$ cat src/rtl/frame_update_scheduler.sv
// Per-frame update sequencer: frame event from VGA row 511, per-client dividers, serial req/done slots.
// Optional watchdog on the WAIT state is enabled by defining SCHED_TIMEOUT_EN.
`timescale 1ns/1ps
module frame_update_scheduler #(
    parameter int NUM_CLIENTS = 4,
    parameter int DIV_W       = 4,
    parameter int TIMEOUT     = 1023
) (
    input  logic                         clk,
    input  logic                         rst,
    input  logic [8:0]                   row_addr,
    input  logic                         pause,
    input  logic                         clr_flags,
    input  logic [NUM_CLIENTS*DIV_W-1:0] div_cfg,
    input  logic [NUM_CLIENTS-1:0]       upd_done,
    output logic [NUM_CLIENTS-1:0]       upd_req,
    output logic                         frame_tick,
    output logic                         busy,
    output logic                         overrun,
    output logic                         err_timeout
);
    localparam int IDX_W = (NUM_CLIENTS > 1) ? $clog2(NUM_CLIENTS) : 1;
    localparam logic [IDX_W-1:0] LAST_IDX = IDX_W'(NUM_CLIENTS - 1);

    typedef enum logic [1:0] {IDLE, SCAN, WAIT} state_t;

    state_t                             state, state_n;
    logic [IDX_W-1:0]                   idx, idx_n;
    logic [NUM_CLIENTS-1:0]             due, due_n, due_calc;
    logic [NUM_CLIENTS-1:0]             req_n;
    logic [NUM_CLIENTS-1:0][DIV_W-1:0]  cnt, cnt_n, cnt_adv;
    logic [8:0]                         prev_row;
    logic                               frame_evt, accept, advance;
    logic                               pending, pending_n, overrun_n;

    assign frame_evt = (row_addr == 9'd511) && (prev_row != 9'd511);
    assign accept    = frame_evt && !pause;
    assign busy      = (state != IDLE);

    // >= rather than == lets a divisor lowered mid-run fire once and resync
    for (genvar i = 0; i < NUM_CLIENTS; i++) begin : g_div
        logic [DIV_W-1:0] d;
        assign d           = div_cfg[i*DIV_W +: DIV_W];
        assign due_calc[i] = (d != '0) && (cnt[i] >= d - DIV_W'(1));
        assign cnt_adv[i]  = ((d == '0) || due_calc[i]) ? '0 : cnt[i] + DIV_W'(1);
    end

`ifdef SCHED_TIMEOUT_EN
    localparam int WCNT_W = (TIMEOUT > 1) ? $clog2(TIMEOUT + 1) : 1;
    logic [WCNT_W-1:0] wcnt, wcnt_n;
    logic              expire, timeout_n;
    assign expire = (wcnt == WCNT_W'(TIMEOUT - 1));
`else
    logic unused_timeout;
    assign unused_timeout = (TIMEOUT != 0);
    assign err_timeout    = 1'b0;
`endif

    always_comb begin
        state_n   = state;
        idx_n     = idx;
        due_n     = due;
        cnt_n     = cnt;
        req_n     = upd_req;
        pending_n = pending;
        advance   = 1'b0;
        overrun_n = clr_flags ? 1'b0 : overrun;
`ifdef SCHED_TIMEOUT_EN
        wcnt_n    = wcnt;
        timeout_n = clr_flags ? 1'b0 : err_timeout;
`endif
        unique case (state)
            IDLE: begin
                if (pending || accept) begin
                    due_n     = due_calc;
                    cnt_n     = cnt_adv;
                    idx_n     = '0;
                    state_n   = SCAN;
                    // a raw event on the edge that consumes the deferred frame becomes the new pending one
                    pending_n = pending && accept;
                end
            end
            SCAN: begin
                if (due[idx]) begin
                    req_n      = '0;
                    req_n[idx] = 1'b1;
                    state_n    = WAIT;
`ifdef SCHED_TIMEOUT_EN
                    wcnt_n     = '0;
`endif
                end else begin
                    advance = 1'b1;
                end
            end
            WAIT: begin
                if (upd_done[idx]) begin
                    req_n   = '0;
                    advance = 1'b1;
`ifdef SCHED_TIMEOUT_EN
                end else if (expire) begin
                    req_n     = '0;
                    timeout_n = 1'b1;
                    advance   = 1'b1;
                end else begin
                    wcnt_n = wcnt + WCNT_W'(1);
`endif
                end
            end
            default: state_n = IDLE;
        endcase

        if (advance) begin
            if (idx == LAST_IDX) begin
                state_n = IDLE;
                idx_n   = '0;
            end else begin
                state_n = SCAN;
                idx_n   = idx + IDX_W'(1);
            end
        end

        if ((state != IDLE) && accept) begin
            if (pending) overrun_n = 1'b1;
            else         pending_n = 1'b1;
        end
    end

    always_ff @(posedge clk) begin
        if (rst) begin
            state      <= IDLE;
            idx        <= '0;
            due        <= '0;
            cnt        <= '0;
            upd_req    <= '0;
            pending    <= 1'b0;
            overrun    <= 1'b0;
            frame_tick <= 1'b0;
            prev_row   <= 9'd511;
`ifdef SCHED_TIMEOUT_EN
            wcnt        <= '0;
            err_timeout <= 1'b0;
`endif
        end else begin
            state      <= state_n;
            idx        <= idx_n;
            due        <= due_n;
            cnt        <= cnt_n;
            upd_req    <= req_n;
            pending    <= pending_n;
            overrun    <= overrun_n;
            frame_tick <= frame_evt;
            prev_row   <= row_addr;
`ifdef SCHED_TIMEOUT_EN
            wcnt        <= wcnt_n;
            err_timeout <= timeout_n;
`endif
        end
    end
endmodule
$ cat config.mk
export PLATFORM = ihp-sg13g2
export DESIGN_NAME = frame_update_scheduler
export DESIGN_NICKNAME = d
export VERILOG_FILES = /design/src/rtl/frame_update_scheduler.sv
export SDC_FILE = /design/constraint.sdc
export NUM_CORES = 1
export LEC_CHECK = 0
export BUFFER_PORTS_ARGS = -buffer_cell sg13g2_buf_2
export CAP_MARGIN = 25
export CORE_AREA = 18 18 111 114
export CTS_CLUSTER_DIAMETER = 60
export DETAILED_ROUTE_END_ITERATION = 7
export DIE_AREA = 0 0 129 132
export HOLD_SLACK_MARGIN = 0.15
export MAX_ROUTING_LAYER = Metal4
export PLACE_DENSITY = 0.77
export SETUP_SLACK_MARGIN = 0.5
export SLEW_MARGIN = 25
export SYNTH_ARGS = -nofsm -noshare
export SYNTH_HDL_FRONTEND = slang
export SYNTH_SLANG_ARGS = --single-unit
$ cat constraint.sdc
create_clock -name clk -period 1.9 [get_ports clk]
set_clock_uncertainty 0.1 [all_clocks]
set_input_delay 0.095 -clock clk [delete_from_list [all_inputs] [get_ports clk]]
set_output_delay 0.095 -clock clk [all_outputs]
set_load 0.01 [all_outputs]
==> flow_summary.yaml, run 1 <==
setup_path:
  crit_path_top_delay_cell: "or4_1"
  cp_common_cell: "buf_1"
  start_kind: "flip-flop"
  r2r_start: "cnt[12]$_SDFFE_PP0P_"
  slowest_delay_ps: 260
  path_cells: "nand3_1 > o21ai_1 > or4_1 > buf_1 > buf_1 > nand2_1 > nand4_1 > a21oi_1"
  worstSetupPathType: "reg2reg"
  worstPathArrival_ps: 1330
  critPathMaxFanout: 5
  worst_setup_path_end_kind: "flip-flop"
  r2r-end: "cnt[14]$_SDFFE_PP0P_"
  path_buf_inv: 2
  r2r_setup_slack_ps: 550
  cp.required_ps: 1880
  critical-path-top-delay-family: "simple AND/OR/NAND/NOR gates"
  rr_worst_depth: 8
timing:
  rsz0062_at_grt: "true"
  setup_viol: 0
  finalCriticalPeriod_ps: 1348
  tns_ps: 0
  slew_headroom: 0.9025
  tightest_slew_ps: 244.4
  fmax_ghz: 0.7418
  fin_crit_sh: 0.7095
  drv_fanout: 0
  drv_slew: 0
  finalHoldViolCount: 0
placed_design:
  port_buffers: 39
  dpl.hpwl_um: 6581
  place.gp.congestion: 0.6048
  place_inst: 398
grt:
  grt_max_degree: 9
  grt_usage: 0.1031
  grt_pass1_wl_um: 14620
  antenna_found_initial: 0
  grt_pass1_vias: 2464
  grt-ovfl-total: 0
yosys:
  synth_seq_area_share: 0.4259
  yosys_warnings: 1
  ys.flop_type: "dfrbpq_1"
  synthCells: 318
  syn_area_per_cell_um2: 14.47
  synth_area_um2: 4601
  yosys_register_bits: 40
  synth_cell_types: 30
layout:
  final_cell_mix: "43 x buf_2, 40 x tiehi, 34 x dfrbpq_1, 30 x a21oi_1, 29 x nand2_1"
  num-nets-final: 485
  finalNonFillerCells: 450
  seqCellArea_um2: 1970
  n_antenna_cell: 0
  fillCellCount: 448
  multi_input_comb_area_um2: 2442
  final_common_cell: "buf_2"
  area_growth_pct: 29.97
  drive_above_1_share: 0.1600
floorplan:
  io_pins: 41
  die_area_um2: 17030
  initial_core_util: 0.5256
  core_area_um2: 8754
  die_h_um: 132
  fp.dieW_um: 129
  n_tap_cell: 0
  row_count: 25
detailed_routing:
  drt_pass1_iterations: 4
  routed_wl_um: 9323
  vias: 2552
  wl_metal3_um: 3627
  wl_metal2_um: 5398
  drc: 0
  ant_nets: 0
  drt_iter0_drc: 220
  metal4_length_um: 297
  wl_per_cell_um: 20.72
  via_per_inst: 5.671
clock_tree:
  cts_tree: "built"
  cts_sinks: 40
  cts.clk_slew.worst_paths_ps: 50
  numCtsBuffers: 9
  htreeDepth: 3
  clkLatencyLatePin_ps: 230
  root_buffer: "buf_4"
  clock_path_buffers: 2
run:
  drv_cap: 0
worst_hold_path:
  min_path_cells: 4
  hold_class: "in2reg"
  holdPathEnd: "state[1]$_SDFFE_PP0P_"
  min_from: "upd_done[1]"
power_and_ir_drop:
  p_per_area_nw_per_um2: 275.4
  p_leak_nw: 201.5
  peakVddDrop_v: 0.003977
run_status:
  outcome: "completed"
power by group:
group / switching, W / total (W) / internal, W
clock: 0.000185 / 0.000358 / 0.000174
sequential: 0.00000528 / 0.00114 / 0.00114
combinational: 0.0000692 / 0.000147 / 0.0000775
worst reg2reg max path, stage delays in order (launching register included):
cell      delay, ps
dfrbpq_2        210
nand3_1          80
o21ai_1         110
or4_1           260
buf_1            80
buf_1            60
nand2_1          50
nand4_1         130
a21oi_1         120
repair_timing:
item	in CTS	in global routing
hold endpoints to repair	27	1
endpoints found under the setup margin	16	24
gates resized for setup	4	22
pin swaps	5	12
hold buffers	19	1
setup buffers	4	19
cells in the mapped netlist, drive strengths merged (4+ instances only):
cell / n / area (um^2)
dfrbpq: 40 / 1960
a21oi: 32 / 290.3
nand2: 32 / 235.9
nand2b: 25 / 226.8
inv: 23 / 125.2
nor2: 21 / 152.4
o21ai: 20 / 181.4
nand3: 15 / 136.1
buf: 12 / 97.98
or4: 12 / 174.2
or2: 11 / 99.79
nor2b: 9 / 81.65
nand3b: 8 / 101.6
or3: 8 / 101.6
a221oi: 7 / 101.6
nor3: 7 / 63.50
a21o: 6 / 76.20
a22oi: 6 / 65.09
nand4: 6 / 65.32
and2: 4 / 36.29
and4: 4 / 58.06
nor4: 4 / 54.43
per-layer routing:
layer   up-vias  share of wire  global-route usage
Metal5        -              0                   -
Metal4        0          0.032                   0
Metal2     1121           0.58              0.2011
Metal3       51           0.39              0.1072
Metal1     1380              -                   -
kinds of logic after synthesis:
logic type,after synthesis,share of synthesized area
multiplexers,2,0.01656
AO/OA/AOI/OAI,71,0.1553
AND/OR/NAND/NOR,168,0.3506
flip-flops,40,0.4259
other,2,0.003155
buffers and inverters,35,0.04850
metrics by stage:
stage / worst slack (ps) / total power, W / utilization / hold slack [ps] / cell area (um^2)
after floorplan: 626.6 / 0.001224 / - / 103.8 / 4884
after global placement: 421.7 / 0.001265 / 0.5988 / 171.8 / 5242
after detailed placement: 366.8 / 0.001267 / 0.5988 / 174.1 / 5242
after CTS: 504.7 / 0.001645 / 0.6549 / 163.5 / 5734
after global routing: 433.4 / 0.001707 / 0.6831 / 185.1 / 5980
final: 551.9 / 0.001647 / 0.6831 / 172.5 / 5980
registers in the layout, summed over array words and instances, names as in the netlist:
signal,flops
idx,2
state,2
prev_row,9
pending,1
frame_tick,1
cnt,16
overrun,1
due,4
upd_req,4
area by class of cell:
| type | count | area share |
|---|---|---|
| inverters | 23 | 0.02093 |
| repair buffers | 96 | 0.1696 |
| tie cells | 41 | 0.04976 |
| clock buffers | 9 | 0.02184 |
| multi-input cells | 241 | 0.4084 |
| flip-flops and latches | 40 | 0.3295 |
how the worst max path moves through the flow:
stage,from,endpoint,slack (ps),cells after the start
3_5_place_dp,row_addr[4],cnt[3]$_SDFFE_PP0P_,370,8
3_3_place_gp,row_addr[4],due[0]$_SDFFE_PP0P_,420,8
4_1_cts,cnt[4]$_SDFFE_PP0P_,due[1]$_SDFFE_PP0P_,500,6
6_report,cnt[12]$_SDFFE_PP0P_,cnt[14]$_SDFFE_PP0P_,550,8
2_1_floorplan,prev_row[4]$_SDFF_PP1_,idx[0]$_SDFFE_PP0P_,630,8
5_1_grt,cnt[13]$_SDFFE_PP0P_,cnt[14]$_SDFFE_PP0P_,430,8
Note: power is estimated with default switching activity, not from simulation.
==> run 2: changes to the inputs <==
--- a/config.mk
+++ b/config.mk
@@ -5,12 +5,13 @@
 export SDC_FILE = /design/constraint.sdc
 export NUM_CORES = 1
 export LEC_CHECK = 0
+export ABC_AREA = 1
 export BUFFER_PORTS_ARGS = -buffer_cell sg13g2_buf_2
 export CAP_MARGIN = 25
-export CORE_AREA = 18 18 111 114
+export CORE_AREA = 18 18 109 112
 export CTS_CLUSTER_DIAMETER = 60
 export DETAILED_ROUTE_END_ITERATION = 7
-export DIE_AREA = 0 0 129 132
+export DIE_AREA = 0 0 127 130
 export HOLD_SLACK_MARGIN = 0.15
 export MAX_ROUTING_LAYER = Metal4
 export PLACE_DENSITY = 0.77
==> constraint.sdc (replaced) <==
create_clock -name clk -period 1.4 [get_ports clk]
set_clock_uncertainty 0.1 [all_clocks]
set_input_delay 0.07 -clock clk [delete_from_list [all_inputs] [get_ports clk]]
set_output_delay 0.07 -clock clk [all_outputs]
set_load 0.01 [all_outputs]
==> run 2 against run 1 <==
  * Sequential power rose by 35%
  * Setup slack lost 410 ps
  * Sequential cell count is the same
  * Area after synthesis decreased by 4.6%
  * Critical path depth increased by 2
  * Largest cell class unchanged
  * Critical endpoint is now state[0]$_SDFFE_PP0P_
==> flow_summary.yaml, run 2 <==
clock_tree:
  cts_tree: "built"
  clkLatencyLatePin_ps: 230
  htreeDepth: 3
  root_buffer: "buf_4"
  cts_hold_buf: 17
  cts_sinks: 40
  cts.clk_slew.worst_paths_ps: 50
  numCtsBuffers: 9
  clock_path_buffers: 2
timing:
  drv_fanout: 0
  finalHoldViolCount: 0
  rsz0062_at_grt: "true"
  fin_crit_sh: 0.9022
  tightest_slew_ps: 215.2
  drv_slew: 0
  worst_slack_ps: 137.0
  slew_headroom: 0.9142
  finalCriticalPeriod_ps: 1263
  fmax_ghz: 0.7918
  holdWs_ps: 98.85
  setup_viol: 0
  tns_ps: 0
layout:
  largest_register_ffs: 16
  final_common_cell: "nand2_1"
  multi_input_comb_area_um2: 2284
  drive_above_1_share: 0.2632
  fillCellCount: 403
  num-nets-final: 503
  final_cell_mix: "66 x nand2_1, 42 x buf_2, 40 x tiehi, 35 x dfrbpq_1, 34 x inv_1"
  seqCellArea_um2: 1969
  area_growth_pct: 37.45
  final_util: 0.7330
  n_antenna_cell: 0
  top_regs: "cnt (16), prev_row (9)"
  regMostFlops: "cnt"
placed_design:
  dpl.hpwl_um: 5714
  port_buffers: 39
  place.gp.congestion: 0.6015
  dp_slack_ps: 84.80
yosys:
  ys.flop_type: "dfrbpq_1"
  yosysMostFrequentCell: "nand2_1"
  yosysTopAreaCell: "dfrbpq_1"
  synth_cell_types: 23
  syn_area_per_cell_um2: 13.14
  synthTopCellsByArea: "dfrbpq_1 45%, nand2_1 14%, nor2_1 6.4%"
  synth_top_area_frac: 0.4465
  synth_common_cells: "86 x nand2_1, 41 x inv_1, 40 x dfrbpq_1"
  yosys_warnings: 1
  synth_area_um2: 4389
  synth_seq_area_share: 0.4465
  yosys_register_bits: 40
  synthCells: 334
run:
  drv_cap: 0
floorplan:
  fp.dieW_um: 127
  n_tap_cell: 0
  initial_core_util: 0.5333
  die_area_um2: 16510
  die_h_um: 130
  core_area_um2: 8230
  io_pins: 41
  row_count: 24
setup_path:
  worstSetupPathType: "reg2reg"
  start_kind: "flip-flop"
  worst_setup_path_end_kind: "flip-flop"
  cp.required_ps: 1390
  critPathMaxFanout: 6
  worstPathArrival_ps: 1250
detailed_routing:
  wl_metal2_um: 5400
  drt_pass1_iterations: 4
  metal4_length_um: 456
  drt_iter0_drc: 113
  ant_nets: 0
  maxUsedRoutingLayer: "Metal4"
  routed_wl_um: 8806
  wl_metal3_um: 2949
  wl_per_cell_um: 18.54
  drc: 0
  vias: 2362
  via_per_inst: 4.973
worst_hold_path:
  hold_class: "in2reg"
power_and_ir_drop:
  p_leak_nw: 172.9
  p_per_area_nw_per_um2: 380.1
  peakVddDrop_v: 0.003395
  fin_total_pwr_w: 0.002293
grt:
  grt-ovfl-total: 0
  grt_max_degree: 9
  antenna_found_initial: 0
  grt_usage: 0.09934
  grt_pass1_wl_um: 13460
  grt_pass1_vias: 2300
run_status:
  outcome: "completed"
## run 2: cell types whose count changed in the layout (fill, tap and decap cells not counted), sizes merged, moves of 12 or more
cell / change
nand2: +60
nor2: +24
inv: +18
a21oi: -14
or4: -12
xnor2: +12
## run 2: repair_timing
item,4_1_cts,5_1_grt
endpoints found under the setup margin,31,31
pin swaps,15,25
endpoints found under the hold margin,30,3
setup buffers,17,9
gates resized for setup,24,34
## run 2: where the power goes
group	switching (W)	internal, W	total (W)
Combinational	0.0000876	0.0000871	0.000175
Sequential	0.00000334	0.00154	0.00154
Clock	0.000287	0.000292	0.000580
## run 2: logic make-up after synthesis
kind of cell              after synthesis  synth area share
DFF                                    40            0.4465
xor gates and xnor gates               17           0.05622
AOI/OAI and AO/OA                      30           0.06241
buffers and inverters                  47           0.06490
and+or+nand+nor                       198            0.3667
other                                   2          0.003307
## run 2: path summary, 6_finish.rpt
path                                          start                     to  slack (ps)  cells after the start
worst max-delay path            idx[0]$_SDFFE_PP0P_  state[0]$_SDFFE_PP0P_         140                     10
worst min register to register  due[3]$_SDFFE_PP0P_    due[3]$_SDFFE_PP0P_         210                      2
worst min-delay path                          pause     overrun$_SDFF_PP0_         100                      6
worst max register to register  idx[0]$_SDFFE_PP0P_  state[0]$_SDFFE_PP0P_         140                     10
## run 2: through the flow
| stage | cells | instance area [um^2] |
|---|---|---|
| 6_report | 475 | 6033 |
| 5_1_grt | 475 | 6033 |
| 4_1_cts | 466 | 5819 |
| 3_5_place_dp | 416 | 5077 |
| 3_3_place_gp | 416 | 5077 |
| 2_1_floorplan | 373 | 4703 |
## run 2: routing by layer
layer	GRT usage	vias up
Metal5	-	-
Metal2	0.2059	986
Metal4	0.0008359	0
Metal1	-	1303
Metal3	0.09301	73
## run 2: layout make-up
cell class / count / area share
multi-input cells: 245 / 0.3786
flip-flops and latches: 40 / 0.3263
repair buffers: 92 / 0.1759
tie cells: 41 / 0.04932
inverters: 41 / 0.03970
clock buffers: 16 / 0.03008
## run 2: critical path, stage by stage, from the launching register on
cell and delay [ps]:
dfrbpq_2 230, nor2_2 70, nand2_1 40, o21ai_1 70, nor2_1 110, inv_2 60
nor2b_2 50, nand2b_2 100, buf_1 70, a21oi_1 80, nor3_1 140
